--- src/rtl/acq_seq_pkg.sv ---
// Shared types and constants for the frame-acquisition sequencer.
package acq_seq_pkg;

    typedef enum logic [2:0] {
        ST_IDLE = 3'd0,
        ST_TRIG = 3'd1,
        ST_CAPT = 3'd2,
        ST_HDR  = 3'd3,
        ST_DONE = 3'd4,
        ST_GAP  = 3'd5
    } acq_state_e;

    localparam logic [7:0] HDR_MAGIC = 8'hA5;

    // Header word sits at the last 32-bit-aligned byte address of a bank.
    function automatic logic [31:0] hdr_addr(input int addr_w);
        logic [31:0] all_ones_s;
        all_ones_s = (32'd1 << addr_w) - 32'd1;
        return all_ones_s & ~32'd3;
    endfunction

endpackage

--- src/rtl/acq_seq_cnt.sv ---
// Loadable down-counter with zero flag; saturates at zero.
module acq_seq_cnt
    import acq_seq_pkg::*;
#(
    parameter int W = 16
) (
    input  logic         clk,
    input  logic         rst_n,
    input  logic         load,
    input  logic [W-1:0] load_val,
    input  logic         en,
    output logic         zero
);

    logic [W-1:0] cnt_r;

    // Count register: load has priority over decrement.
    always_ff @(posedge clk) begin
        if (!rst_n) begin
            cnt_r <= '0;
        end else if (load) begin
            cnt_r <= load_val;
        end else if (en && (cnt_r != '0)) begin
            cnt_r <= cnt_r - W'(1);
        end else begin
            cnt_r <= cnt_r;
        end
    end

    assign zero = (cnt_r == '0);

endmodule

--- src/rtl/acq_seq_ctrl.sv ---
// Frame-acquisition sequencer: sensor trigger, ping-pong RAM steering, irq, timeout.
// Optional ACQ_SEQ_CTRL_FRAME_HDR_EN inserts a frame-header write before DONE.
module acq_seq_ctrl
    import acq_seq_pkg::*;
#(
    parameter int ADDR_W = 10,
    parameter int DATA_W = 32,
    parameter int CNT_W  = 16
) (
    input  logic              clk,
    input  logic              rst_n,
    input  logic              start_in,
    input  logic              stop_in,
    input  logic [7:0]        frame_num_in,
    input  logic [CNT_W-1:0]  gap_in,
    input  logic [CNT_W-1:0]  timeout_in,
    output logic              sensor_start_o,
    input  logic              adc_done_in,
    input  logic              adc_ram_wr_in,
    input  logic [ADDR_W-1:0] adc_ram_addr_in,
    input  logic [DATA_W-1:0] adc_ram_din,
    output logic              ram_wr_o,
    output logic [ADDR_W:0]   ram_addr_o,
    output logic [DATA_W-1:0] ram_din_o,
    output logic              irq_o,
    output logic              bank_o,
    output logic [7:0]        frame_cnt_o,
    output logic              busy_o,
    output logic              timeout_err_o
);

    localparam logic [ADDR_W-1:0] HDR_ADDR = ADDR_W'(hdr_addr(ADDR_W));

    acq_state_e        state_r, state_nx_s;
    logic              start_d_r, start_edge_s;
    logic              wbank_r, stop_pend_r, to_active_r;
    logic [7:0]        frame_cnt_r, cnt_inc_s;
    logic              to_fire_s, gap_zero_s, to_zero_s;
    logic              wr_nx_s, ram_wr_r;
    logic [ADDR_W:0]   addr_nx_s, ram_addr_r;
    logic [DATA_W-1:0] din_nx_s, ram_din_r, hdr_data_s;
    logic              sensor_start_r, irq_r, bank_r, busy_r, timeout_err_r;

    assign start_edge_s = start_in & ~start_d_r;
    assign cnt_inc_s    = frame_cnt_r + 8'd1;
    assign hdr_data_s   = DATA_W'({HDR_MAGIC, 8'h00, 8'h00, cnt_inc_s});

    acq_seq_cnt #(.W(CNT_W)) u_gap_cnt (
        .clk      (clk),
        .rst_n    (rst_n),
        .load     (state_r == ST_DONE),
        .load_val (gap_in),
        .en       (state_r == ST_GAP),
        .zero     (gap_zero_s)
    );

    // Loaded with timeout_in-1 so the exit lands exactly timeout_in cycles after TRIG.
    acq_seq_cnt #(.W(CNT_W)) u_to_cnt (
        .clk      (clk),
        .rst_n    (rst_n),
        .load     (state_r == ST_TRIG),
        .load_val (timeout_in - CNT_W'(1)),
        .en       (state_r == ST_CAPT),
        .zero     (to_zero_s)
    );

    // Next-state decode.
    always_comb begin
        state_nx_s = state_r;
        to_fire_s  = 1'b0;
        case (state_r)
            ST_IDLE: begin
                if (start_edge_s) state_nx_s = ST_TRIG;
                else              state_nx_s = ST_IDLE;
            end
            ST_TRIG: begin
                if (stop_in) state_nx_s = ST_IDLE;
                else         state_nx_s = ST_CAPT;
            end
            ST_CAPT: begin
                if (adc_done_in) begin
`ifdef ACQ_SEQ_CTRL_FRAME_HDR_EN
                    state_nx_s = ST_HDR;
`else
                    state_nx_s = ST_DONE;
`endif
                end else if (to_active_r && to_zero_s) begin
                    state_nx_s = ST_IDLE;
                    to_fire_s  = 1'b1;
                end else begin
                    state_nx_s = ST_CAPT;
                end
            end
            ST_HDR:  state_nx_s = ST_DONE;
            ST_DONE: begin
                if (stop_pend_r || stop_in ||
                    ((frame_num_in != 8'd0) && (cnt_inc_s == frame_num_in)))
                    state_nx_s = ST_IDLE;
                else
                    state_nx_s = ST_GAP;
            end
            ST_GAP: begin
                if (stop_in)         state_nx_s = ST_IDLE;
                else if (gap_zero_s) state_nx_s = ST_TRIG;
                else                 state_nx_s = ST_GAP;
            end
            default: state_nx_s = ST_IDLE;
        endcase
    end

    // RAM write steering: ADC data in CAPT, header word in HDR, idle otherwise.
    always_comb begin
        wr_nx_s   = 1'b0;
        addr_nx_s = ram_addr_r;
        din_nx_s  = ram_din_r;
        if (state_r == ST_CAPT) begin
            wr_nx_s   = adc_ram_wr_in;
            addr_nx_s = {wbank_r, adc_ram_addr_in};
            din_nx_s  = adc_ram_din;
        end else if (state_r == ST_HDR) begin
            wr_nx_s   = 1'b1;
            addr_nx_s = {wbank_r, HDR_ADDR};
            din_nx_s  = hdr_data_s;
        end else begin
            wr_nx_s   = 1'b0;
        end
    end

    // State, run bookkeeping and registered outputs.
    always_ff @(posedge clk) begin
        if (!rst_n) begin
            state_r        <= ST_IDLE;
            start_d_r      <= 1'b0;
            wbank_r        <= 1'b0;
            stop_pend_r    <= 1'b0;
            to_active_r    <= 1'b0;
            frame_cnt_r    <= 8'd0;
            ram_wr_r       <= 1'b0;
            ram_addr_r     <= '0;
            ram_din_r      <= '0;
            sensor_start_r <= 1'b0;
            irq_r          <= 1'b0;
            bank_r         <= 1'b0;
            busy_r         <= 1'b0;
            timeout_err_r  <= 1'b0;
        end else begin
            state_r        <= state_nx_s;
            start_d_r      <= start_in;
            ram_wr_r       <= wr_nx_s;
            ram_addr_r     <= addr_nx_s;
            ram_din_r      <= din_nx_s;
            sensor_start_r <= (state_r == ST_TRIG);
            irq_r          <= (state_r == ST_DONE);
            busy_r         <= (state_nx_s != ST_IDLE);
            if (state_r == ST_TRIG) begin
                to_active_r <= (timeout_in != '0);
            end
            if ((state_r == ST_IDLE) && start_edge_s) begin
                frame_cnt_r   <= 8'd0;
                timeout_err_r <= 1'b0;
                wbank_r       <= 1'b0;
                stop_pend_r   <= 1'b0;
            end else if (state_r == ST_DONE) begin
                bank_r      <= wbank_r;
                wbank_r     <= ~wbank_r;
                frame_cnt_r <= cnt_inc_s;
                stop_pend_r <= 1'b0;
            end else if (state_r == ST_CAPT) begin
                if (stop_in)   stop_pend_r   <= 1'b1;
                if (to_fire_s) timeout_err_r <= 1'b1;
            end
        end
    end

    assign sensor_start_o = sensor_start_r;
    assign ram_wr_o       = ram_wr_r;
    assign ram_addr_o     = ram_addr_r;
    assign ram_din_o      = ram_din_r;
    assign irq_o          = irq_r;
    assign bank_o         = bank_r;
    assign frame_cnt_o    = frame_cnt_r;
    assign busy_o         = busy_r;
    assign timeout_err_o  = timeout_err_r;

endmodule
--- config.mk ---
export PLATFORM = ihp-sg13g2
export DESIGN_NAME = acq_seq_ctrl
export DESIGN_NICKNAME = d
export VERILOG_FILES = /design/src/rtl/acq_seq_pkg.sv /design/src/rtl/acq_seq_cnt.sv /design/src/rtl/acq_seq_ctrl.sv
export SDC_FILE = /design/constraint.sdc
export NUM_CORES = 1
export LEC_CHECK = 0
export BUFFER_PORTS_ARGS = -buffer_cell sg13g2_buf_2
export CORE_ASPECT_RATIO = 2
export CORE_UTILIZATION = 45
export CTS_CLUSTER_DIAMETER = 80
export DETAILED_ROUTE_END_ITERATION = 10
export PLACE_DENSITY = 0.7
export SYNTH_ARGS = -nofsm -noshare
export SYNTH_HDL_FRONTEND = slang
export SYNTH_HIERARCHICAL = 1
export SYNTH_SLANG_ARGS = --single-unit
export TNS_END_PERCENT = 20
--- constraint.sdc ---
create_clock -name clk -period 4.2 [get_ports clk]
set_input_delay 0.84 -clock clk [delete_from_list [all_inputs] [get_ports clk]]
set_output_delay 0.84 -clock clk [all_outputs]
set_load 0.02 [all_outputs]
Word level (Yosys, flattened, before mapping) --
Index checks and enable logic that the tools add are counted. Widths: inputs -> output; s select.
Storage, ports and cells: logic and storage cells 76, flip-flop bits (word level) 96
Operators by class: reductions and logical operators 23, add/sub/neg operators 4, eq/ne operators 6, bitwise logic cells 6, muxes and demuxes 21
Operators by type and width (number):
- $mux 16 | 4
- $mux 32 | 2
- $reduce_bool 16->1 | 3
- $sub 16x1->16 const B | 3
- $logic_not 16->1 | 2
- $mux 11 | 2
- $pmux 3 s6 | 1
- $mux 3 | 4
- $add 8x1->8 const B | 1
- $eq 8x8->1 | 1
- $reduce_bool 8->1 | 1
- $eq 3x2->1 const B | 2
- $eq 3x3->1 const B | 2
- $mux 1 | 6
- $reduce_bool 2->1 | 3
- $logic_and 1x1->1 | 5
- $not 1->1 | 5
- $mux 2 | 2
- $reduce_and 2->1 | 2
- $eq 3x1->1 const B | 1
- $logic_not 3->1 | 1
- $reduce_and 3->1 | 1
- $reduce_bool 3->1 | 1
- $reduce_or 3->1 | 1
- 3 further kinds | 4

Longest topological paths before layout --
Gate-level depths: netlist of the first run.
depth in word-level cells 7, mapped depth 9

Modules after synthesis --
The synthesis of the first run kept the hierarchy.
By module, submodules not included:
- acq_seq_ctrl | area each 6174.3 µm², instances 1, cells each 385
- acq_seq_cnt | area each 1732.8 µm², instances 2, cells each 113

Least setup slack after synthesis of the first run --
No wires, ideal clock.
path type in2reg, start point in timeout_in[0], end point reg u_to_cnt.cnt_r[15], cell stages on the path 8, data arrival time 1.936 ns, setup slack 2.136 ns, path buffers 0, setup time 0.128 ns, data required time 4.072 ns, cells stage by stage or4_2 > nor4_2 > nand2_2 > or3_2 > nor3_2 > xor2_1 > nand3_1 > o21ai_1
Between the ends: cells in the longest elaborated chain, start to end 2
RTL lines:
- start: declaration | line acq_seq_ctrl.sv:16 | input logic [CNT_W-1:0] timeout_in,
- $sub 16x1->16 | line acq_seq_ctrl.sv:62 | .load_val (timeout_in - CNT_W'(1)),
- $mux 16 | line acq_seq_cnt.sv:21 | end else if (load) begin
- end signal: assignment | line acq_seq_cnt.sv:22 | cnt_r <= load_val;
- end signal: assignment | line acq_seq_cnt.sv:24 | cnt_r <= cnt_r - W'(1);
- end signal: assignment | line acq_seq_cnt.sv:26 | cnt_r <= cnt_r;
- end: declaration | line acq_seq_cnt.sv:15 | logic [W-1:0] cnt_r;
No other way between the ends. A chain may end at the register's enable or synchronous reset.

Final worst setup path of the first run --
Same ends and word-level chain as after synthesis.

==> impl_results.md, run 1 <==
* Status: finished, violations left
* Violated checks: max-fanout violations
* Internal power at 1.922 mW
* Gr usage total at 8.626%
* Syn Area/Cell at approximately 16 µm²
* Via density at 5.579
* Area grow syn2layout at 29.17%
* Post-synthesis cell count at between 600 and 700
* CTS buffer count at 17
* Wirelength, routed at between 20,000 and 25,000 µm
* YS warnings at 5
* Switching share of power at 16.87%
* Rows at 54
* Clk pin slew, worst setup/hold paths at approximately 0.03 ns
* Final Hold Fails at 0
* H-tree depth at 4
* Total congestion overflow at 0
* PortBufs at ~140
* CP Class: input port to flip-flop
* # diodes at 0
* Largest net degree at the start of global routing at 17
* DP HPWL at between 15,000 and 20,000 µm
* Layout cell share with drive strength beyond 1 at approximately a fifth
* Tot Pwr at 2.313 mW
* Dominant synthesized flop cell: dfrbpq_1
* Fin Setup TNS at 0 ns
* Pre-CTS setup slack at 1.900 ns
* Synthesized cell area at 9640 µm²
* Hold buffer count at cts at 0
* Worst hold-check path type: flip-flop to flip-flop
* First-pass GRT wire length at 32,670 µm
* Commonest non-fill, non-tap cells in the layout: buf_2 (144), dfrbpq_1 (96), tiehi (96), a21oi_1 (68), o21ai_1 (62)
* Die Area at between 30,000 and 40,000 µm²
* Slew Viols, Final at 0
* Number of routed nets with antenna violations at 0
* Nets at 969
* Comb pwr share at approximately 8%
* Leakage at 601.3 nW
* Number of synthesized register bits at 96
* CP required at approximately 4.4 ns
* Vias at a little under 5,000
* Startpoint Class: input port
* Crit. End Element: flip-flop
* Starting Density at between 40% and 50%
* Max-slew headroom at between 80% and 90%
* Reg power frac at a little under three fifths
* Iter 0 DRT Violations at ~260
* Max-fanout violation count at 1
* Setup ws final at between 2 and 2.5 ns
* Final Skew at a little over 0.004 ns
* CTS sink count at between 90 and 100
* Final setup fails at 0
* CP max FO at 5
* Share of the synthesized area in the top cell type at 48.79%
* CTS tree: built
* # Max-Cap Violations at 0
* Top cells by area, synth: dfrbpq_1 (49%), a21oi_1 (6.4%), o21ai_1 (5.8%)
* Worst-margin pin slew at 0.3610 ns
* Worst skew pair latency at around 0.3 ns
* Die X at around 140 µm
* Routed len/inst at roughly 23 µm
* Routability cong. at 0.5366
* Tmin final at 2.009 ns
* Max clock buf depth at 2
* Commonest non-fill, non-tap cell in the layout: buf_2
* Io pins at between 100 and 150
* Tap cells at 0
* Core area at 21,070 µm²
* Clock power frac at a little over a third
* Synth area leader: dfrbpq_1
* # DRC at 0
* Die Y-Extent at roughly 240 µm
* Sequential element share of the synthesized area at roughly 49%
* Crit share post-route at a little under half
* Post-CTS Setup Bufs at 0
* Number of global-route vias before repair at 5,041
* RSZ-0062 raised after global routing: no
* Fmax at 497.9 MHz
* Detailed-router iteration count before antenna repair at 4
* VDD IR max at between 2 and 2.5 mV
* Clock root buffer: buf_8
* NetSw at between 0.3 and 0.4 mW
* Post-cts sizing count at 0
* Initial antenna violation count at 0
* Crit path DAT at about 2.2 ns
* Pwr dens at roughly 190 nW/µm²
* Synth cell types at 33
-- layer usage --
metal | GRT usage [%] | vias to the layer above | routed length (µm)
Metal5 | 0 | - | 0
Metal4 | 0.3066 | 0 | 556
Metal3 | 12.62 | 78 | 8868
Metal2 | 22.91 | 2202 | 11210
Metal1 | - | 2624 | -
-- state kept, by name, summed over array words and instances, names as in the netlist, 3 cells and up --
register,cells
ram_din_o,32
state_r,3
ram_addr_o,11
u_to_cnt/cnt_r,16
u_gap_cnt/cnt_r,16
frame_cnt_o,8
-- Yosys cell counts (all sizes together), types with 2 or more instances --
| library cell | instances |
|---|---|
| tiehi | 3 |
| xnor2 | 17 |
| nor3 | 43 |
| or2 | 7 |
| or4 | 3 |
| a21o | 4 |
| or3 | 9 |
| mux2 | 5 |
| a22oi | 2 |
| buf | 36 |
| o21ai | 62 |
| nand3 | 28 |
| xor2 | 16 |
| a21oi | 68 |
| dfrbpq | 96 |
| nor4 | 9 |
| nor2b | 25 |
| nand2b | 15 |
| nor2 | 47 |
| and2 | 12 |
| nand3b | 23 |
| nand2 | 55 |
| a221oi | 3 |
| inv | 12 |
| and3 | 5 |
| nand4 | 5 |
-- worst max-delay path: stages --
cell and delay (ns):
buf_2 0.08, or4_2 0.30, nor4_2 0.22, nand2_2 0.13, or3_2 0.21, nor3_2 0.12
xor2_1 0.13, nand3_1 0.09, o21ai_1 0.05
-- power groups by stage --
| stage | registers [mW] | clock network (mW) | logic, mW |
|---|---|---|---|
| final | 1.29 | 0.841 | 0.183 |
| after global routing | 1.29 | 0.894 | 0.204 |
| after CTS | 1.29 | 0.862 | 0.181 |
| after detailed placement | 1.30 | 0 | 0.180 |
| after global placement | 1.30 | 0 | 0.177 |
| after floorplan | 1.30 | 0 | 0.105 |
-- metrics by stage --
step           util, %  hold WS, ns  std cells  area (µm²)
2_1_floorplan        -       0.2653        704       10310
3_3_place_gp     55.56       0.2766        862       11700
3_5_place_dp     55.56       0.2833        862       11700
4_1_cts          59.11       0.2913        879       12450
5_1_grt          59.11       0.3050        879       12450
6_report         59.11       0.2907        879       12450
-- cells by family (layout without fill, tap and decap cells) --
group / Yosys count / in the layout / share of synthesized area (%)
other: 3 / 96 / 0.2259
buffers and inverters: 48 / 223 / 3.595
muxes: 5 / 5 / 0.9411
and+or+nand+nor: 287 / 287 / 28.04
AOI/OAI and AO/OA: 139 / 139 / 13.44
xor gates and xnor gates: 33 / 33 / 4.969
DFF: 96 / 96 / 48.79
-- final timing paths --
| path | to | startpoint | depth (start not counted) | slack [ns] |
|---|---|---|---|---|
| worst max register to register | u_to_cnt/cnt_r[11] | state_r[2] | 7 | 2.39 |
| worst min-delay path | stop_pend_r | stop_pend_r | 2 | 0.29 |
| worst min register to register | stop_pend_r | stop_pend_r | 2 | 0.29 |
| worst max-delay path | u_to_cnt/cnt_r[15] | timeout_in[0] | 9 | 2.19 |
-- final cells by class --
| class | instances | area, µm² |
|---|---|---|
| Fill cell | 1174 | 8613 |
| Clock buffer | 17 | 749.3 |
| Inverter | 12 | 65.32 |
| Tie cell | 96 | 696.7 |
| Multi-Input combinational cell | 464 | 4569 |
| Sequential cell | 96 | 4703 |
| Timing Repair Buffer | 194 | 1669 |
(Power assumes the default switching activity.)
==> run 2: changes to the inputs <==
==> constraint.sdc (replaced) <==
create_clock -name clk -period 1.9 [get_ports clk]
set_input_delay 0.38 -clock clk [delete_from_list [all_inputs] [get_ports clk]]
set_output_delay 0.38 -clock clk [all_outputs]
set_load 0.02 [all_outputs]
==> impl_results.md, run 2 (same netlist as run 1, synthesis figures left out) <==
* DP HPWL at 17,270 µm
* Worst skew pair latency at 0.30 ns
* Hold_sp: start_in
* Post-route cell area at about 13,000 µm²
* Detailed-router iteration count before antenna repair at 4
* Area grow syn2layout at 29.72%
* Max clock buf depth at 2
* RSZ-0062 raised after global routing: no
* Worst-margin pin slew at between 0.3 and 0.4 ns
* Startpoint Class: flip-flop
* Number of routed nets with antenna violations at 0
* Pwr dens at roughly 410 nW/µm²
* Hold buffer count at cts at 0
* Core area at between 20,000 and 25,000 µm²
* Vias at 4,949
* Clk pin slew, worst setup/hold paths at approximately 0.03 ns
* Max-slew headroom at between 80% and 90%
* Leakage at between 600 and 700 nW
* PortBufs at 144
* CTS buffer count at 17
* Fill cell count at 1,151
* Die Area at 33,510 µm²
* Die Y-Extent at roughly 240 µm
* CTS tree: built
* Fin Setup TNS at 0 ns
* Total congestion overflow at 0
* Clock root buffer: buf_8
* Worst hold-check path type: input port to flip-flop
* Post-cts sizing count at 0
* CTS sink count at 96
* Hold Path End: start_d_r
* Area of the multi-input gates at 4569 µm²
* Tap cells at 0
* Routed len/inst at 23.78 µm
* Final setup fails at 0
* Die X at ~140 µm
* DP Area at approximately 12,000 µm²
* Largest net degree at the start of global routing at 17
* Sequential cell area at approximately 4700 µm²
* Crit path DAT at between 1.5 and 2 ns
* R2R Path End: u_gap_cnt/cnt_r[14]
* CP max FO at 7
* Final Skew at roughly 0.004 ns
* Max reg flops at 32
* First-pass GRT wire length at 33,290 µm
* H-tree depth at 4
* Crit share post-route at 83.97%
* Slew Viols, Final at 0
* Layout cell share with drive strength beyond 1 at approximately 20%
* CP Class: flip-flop to flip-flop
* CP required at between 2 and 2.5 ns
* WHS Path Cells at 2
* Commonest non-fill, non-tap cell in the layout: buf_2
* Max-fanout violation count at 1
* Initial antenna violation count at 0
* Status: finished, violations left
* Tmin final at 1.595 ns
* Iter 0 DRT Violations at 278
* Io pins at 145
* Fmax at 626.8 MHz
* # DRC at 0
* Fin Hold WS at around 0.24 ns
* Number of global-route vias before repair at 5,081
* Wirelength, routed at approximately 21,000 µm
* # Max-Cap Violations at 0
* Crit. End Element: flip-flop
* Nets at just under 1,000
* Reg2Reg Setup Slack at approximately 0.3 ns
* VDD IR max at ~5.3 mV
* Via density at between 5 and 6
* Routability cong. at 0.5381
* Rows at 54
* # diodes at 0
* Reg2Reg Launch Point: state_r[2]
* Starting Density at a little under half
* Commonest non-fill, non-tap cells in the layout: buf_2 (145), dfrbpq_1 (96), tiehi (96), a21oi_1 (68), o21ai_1 (62)
* Final Hold Fails at 0
* Violated checks: max-fanout violations
* Post-CTS Setup Bufs at 0
* R2r worst-path depth at 7
* Gr usage total at roughly 8.8%
==> run 2: cell types whose count changed in the layout (fill, tap and decap cells not counted) <==
| cell | before | now |
|---|---|---|
| buf_2 | 144 | 145 |
| buf_1 | 50 | 56 |
==> run 2: metrics by stage <==
stage	util, %	setup slack [ns]	std cells	power, mW
2_1_floorplan	-	0.2960	704	3.113
3_3_place_gp	55.81	0.1633	869	3.266
3_5_place_dp	55.81	0.1035	869	3.277
4_1_cts	59.36	0.3119	886	5.167
5_1_grt	59.36	0.1659	886	5.290
6_report	59.36	0.3046	886	5.129
==> run 2: worst max-delay path by stage <==
stage          depth (start not counted)          start  slack (ns)                   to
6_report                               7     state_r[2]        0.30  u_gap_cnt/cnt_r[14]
5_1_grt                                7     state_r[2]        0.17  u_gap_cnt/cnt_r[14]
4_1_cts                                7     state_r[2]        0.31  u_gap_cnt/cnt_r[14]
3_5_place_dp                           9  timeout_in[0]        0.10   u_to_cnt/cnt_r[15]
3_3_place_gp                           9  timeout_in[0]        0.16   u_to_cnt/cnt_r[15]
2_1_floorplan                          8  timeout_in[0]        0.30   u_to_cnt/cnt_r[15]
==> run 2: layer usage <==
layer   GRT usage, %  vias up  wire, µm
Metal1             -     2653         -
Metal2         23.48     2183     11380
Metal3         12.79      113      8952
Metal4        0.4460        0       739
Metal5             0        -         0
==> run 2: layout make-up <==
class	instances	share of cell area [%]
Sequential cell	96	37.61
Inverter	12	0.5223
Multi-Input combinational cell	464	36.54
Clock buffer	17	5.992
Tie cell	96	5.572
Timing Repair Buffer	201	13.77
==> run 2: worst max-delay path, cell delays in order, from the launching register on <==
cell and delay (ns):
dfrbpq_1 0.24, nor2b_1 0.18, and2_1 0.20, nand4_1 0.30, buf_1 0.20, or3_1 0.15, a221oi_1 0.15, nor2_1 0.06
==> run 2: where the power goes <==
group          switching (mW)  total (mW)  internal (mW)
Sequential             0.0315        2.85           2.82
Clock                   0.614        1.87           1.26
Combinational           0.234       0.404          0.170
Total                   0.879        5.13           4.25
==> run 3: changes to the inputs <==
--- a/config.mk
+++ b/config.mk
@@ -5,12 +5,13 @@
 export SDC_FILE = /design/constraint.sdc
 export NUM_CORES = 1
 export LEC_CHECK = 0
+export ABC_AREA = 1
 export BUFFER_PORTS_ARGS = -buffer_cell sg13g2_buf_2
 export CORE_ASPECT_RATIO = 2
 export CORE_UTILIZATION = 45
 export CTS_CLUSTER_DIAMETER = 80
 export DETAILED_ROUTE_END_ITERATION = 10
-export PLACE_DENSITY = 0.7
+export PLACE_DENSITY = 0.72
 export SYNTH_ARGS = -nofsm -noshare
 export SYNTH_HDL_FRONTEND = slang
 export SYNTH_HIERARCHICAL = 1
==> constraint.sdc (replaced) <==
create_clock -name clk -period 1.4 [get_ports clk]
set_input_delay 0.28 -clock clk [delete_from_list [all_inputs] [get_ports clk]]
set_output_delay 0.28 -clock clk [all_outputs]
set_load 0.02 [all_outputs]
==> impl_results.md, run 3 <==
* Status: finished, violations left
* Violated checks: max-fanout violations, negative setup slack
* CP cell instances: nor2_2 > nand3_1 > nor3_2 > nand3_1 > nor3_2 > nand3_1 > nor3_2 > buf_1 > buf_1 > buf_2 > buf_2 > nand2_1 > nand2_1 > nand2_1 > nand2_1 > nor2b_2 > nor2_1
* Final setup fails at 36
* Final Skew at ~0.023 ns
* CTS sink count at 96
* CP max FO at 2
* Routed len/inst at between 20 and 25 µm
* Placed cells at between 1,000 and 1,500
* Grt Metal2 use at between 20% and 30%
* R2R Path End: u_to_cnt/cnt_r[15]
* Core area at 21,070 µm²
* VDD IR max at around 5.4 mV
* Slew Viols, Final at 0
* Grt Metal4 use at 0.1115%
* Top cells by area, synth: dfrbpq_1 (49%), nor2_1 (7.9%), nand2_1 (7.2%)
* Routability cong. at 0.5227
* # diodes at 0
* Die Y-Extent at between 200 and 250 µm
* Wirelength, routed at about 22,000 µm
* Clock root buffer: buf_8
* Tap cells at 0
* Max-slew headroom at roughly 90%
* Number of synthesized register bits at 96
* Reg2Reg Launch Point: u_to_cnt/cnt_r[1]
* Sequential element share of the synthesized area at slightly below 50%
* YS warnings at 5
* Nets at between 1,000 and 1,500
* DP HPWL at 17,470 µm
* Number of routed nets with antenna violations at 0
* CP max-delay cell: dfrbpq_2
* Commonest non-fill, non-tap cells in the layout: buf_2 (155), buf_1 (119), nor2_1 (102), tiehi (96), dfrbpq_1 (95)
* WL Metal2 at around 13,000 µm
* Io pins at between 100 and 150
* Number of global-route vias before repair at 5,299
* Most used cell, CP: nand2_1
* Crit path to: u_to_cnt/cnt_r[15]
* Via density at around 5
* Leakage at around 550 nW
* Reg2Reg Setup Slack at -0.28 ns
* Largest net degree at the start of global routing at 17
* CP Class: flip-flop to flip-flop
* Max reg flops at 32
* # Max-Cap Violations at 0
* # DRC at 0
* Die Area at approximately 34,000 µm²
* Crit. End Element: flip-flop
* Dominant synthesized flop cell: dfrbpq_1
* Clk pin slew, worst setup/hold paths at 0.03 ns
* Die X at about 140 µm
* Fin Setup TNS at -6.929 ns
* Final Hold Fails at 0
* Max-fanout violation count at 1
* Most frequent cell after synthesis: nor2_1
* Vias at around 5,200
* CTS tree: built
* WL Metal4 at between 500 and 600 µm
* CP required at 1.59 ns
* Worst-margin pin slew at roughly 0.32 ns
* Crit path DAT at 1.87 ns
* Critical Path Max Stage Delay at about 0.19 ns
* Post-synth top cells: nor2_1 (105), dfrbpq_1 (96), nand2_1 (96)
* Tmin final at 1.677 ns
* Commonest non-fill, non-tap cell in the layout: buf_2
* Worst hold-check path type: input port to flip-flop
* Total congestion overflow at 0
* PortBufs at between 100 and 150
* Starting Density at between 40% and 50%
* Gr usage total at under 10%
* Max clock buf depth at 2
* Number of standard cells in the final layout excluding fillers at slightly above 1,000
* Layout cell share with drive strength beyond 1 at roughly 22%
* Initial antenna violation count at 0
* CP startpoint: u_to_cnt/cnt_r[1]
* Post-synthesis cell count at ~670
* Iter 0 DRT Violations at 299
* Setup ws final at -0.2770 ns
* Crit share post-route at 119.8%
* RSZ-0062 raised after global routing: yes
* DP Area at roughly 12,000 µm²
* R2r worst-path depth at 17
* Synth cell types at 26
* Worst skew pair latency at 0.31 ns
* Hold buffer count at cts at 0
* Area grow syn2layout at 38.01%
* Syn Area/Cell at approximately 14 µm²
* Core Util, Final at roughly 63%
* Rows at 54
* Share of the synthesized area in the top cell type at 48.70%
* Pwr dens at approximately 550 nW/µm²
* CTS buffer count at 17
* Detailed-router iteration count before antenna repair at 4
* Metal3 Use GR at around 12%
* Fmax at about 600 MHz
* Fin Hold WS at about 0.14 ns
* Startpoint Class: flip-flop
* H-tree depth at 4
* First-pass GRT wire length at between 30,000 and 40,000 µm
* Grt peak-use layer: Metal2
* Synthesized cell area at just under 10,000 µm²
* DR WL Metal3 at about 8500 µm
* Synth area leader: dfrbpq_1
* Post-route cell area at 13,330 µm²
## run 3: cell count changes in the layout (fill, tap and decap cells not counted), moves of 27 or more
cell     previous run  this run
o21ai_1            62        35
nor3_1             38         6
nand2_1            54        88
inv_1              12        78
nor2_1             47       102
buf_1              56       119
## run 3: timing repair
item,in CTS,in global routing
pin swaps,3,4
gates resized for setup,6,16
endpoints found under the setup margin,37,52
setup buffers,12,1
## run 3: cells by family after synthesis
kind of cell	after synthesis	share of synthesized area [%]
other cells	3	0.2255
simple gates	287	24.35
compound gates	141	14.18
flops	96	48.70
xor+xnor	39	5.862
buf+inv	106	6.689
## run 3: cell type report
type | count | area, µm²
Timing Repair Buffer | 282 | 2404
Clock buffer | 17 | 749.3
Tie cell | 96 | 696.7
Sequential cell | 96 | 4705
Fill cell | 1179 | 7737
Multi-Input combinational cell | 467 | 4349
Inverter | 78 | 424.6
## run 3: worst min path at each step
stage	from	end	slack [ns]	cells past startpoint
2_1_floorplan	stop_pend_r	stop_pend_r	0.27	2
3_3_place_gp	stop_pend_r	stop_pend_r	0.28	2
3_5_place_dp	stop_pend_r	stop_pend_r	0.29	2
4_1_cts	adc_ram_addr_in[2]	ram_addr_o[2]	0.12	3
5_1_grt	adc_ram_din[31]	ram_din_o[31]	0.12	3
6_report	start_in	start_d_r	0.14	3
## run 3: per-stage QoR
stage                     worst slack [ns]  total power [mW]
after floorplan                    -0.5053             4.443
after global placement             -0.3979             4.757
after detailed placement           -0.3973             4.763
after CTS                          -0.2378             7.364
after global routing               -0.3978             7.607
final                              -0.2770             7.342
## run 3: routing by layer
layer,vias to the layer above,part of all wire (%)
Metal1,2887,-
Metal2,2232,58
Metal3,98,39
Metal4,0,2.3
Metal5,-,0
## run 3: report_power, final
part / internal (mW) / switching (mW)
logic: 0.409 / 0.500
clock network: 1.71 / 0.831
registers: 3.85 / 0.0405
## run 3: worst max-delay path, delay by kind of cell (launching register included)
family	cells	cell delay, ns
buffers and inverters	4	0.31
DFF	1	0.19
and+or+nand+nor	13	1.08
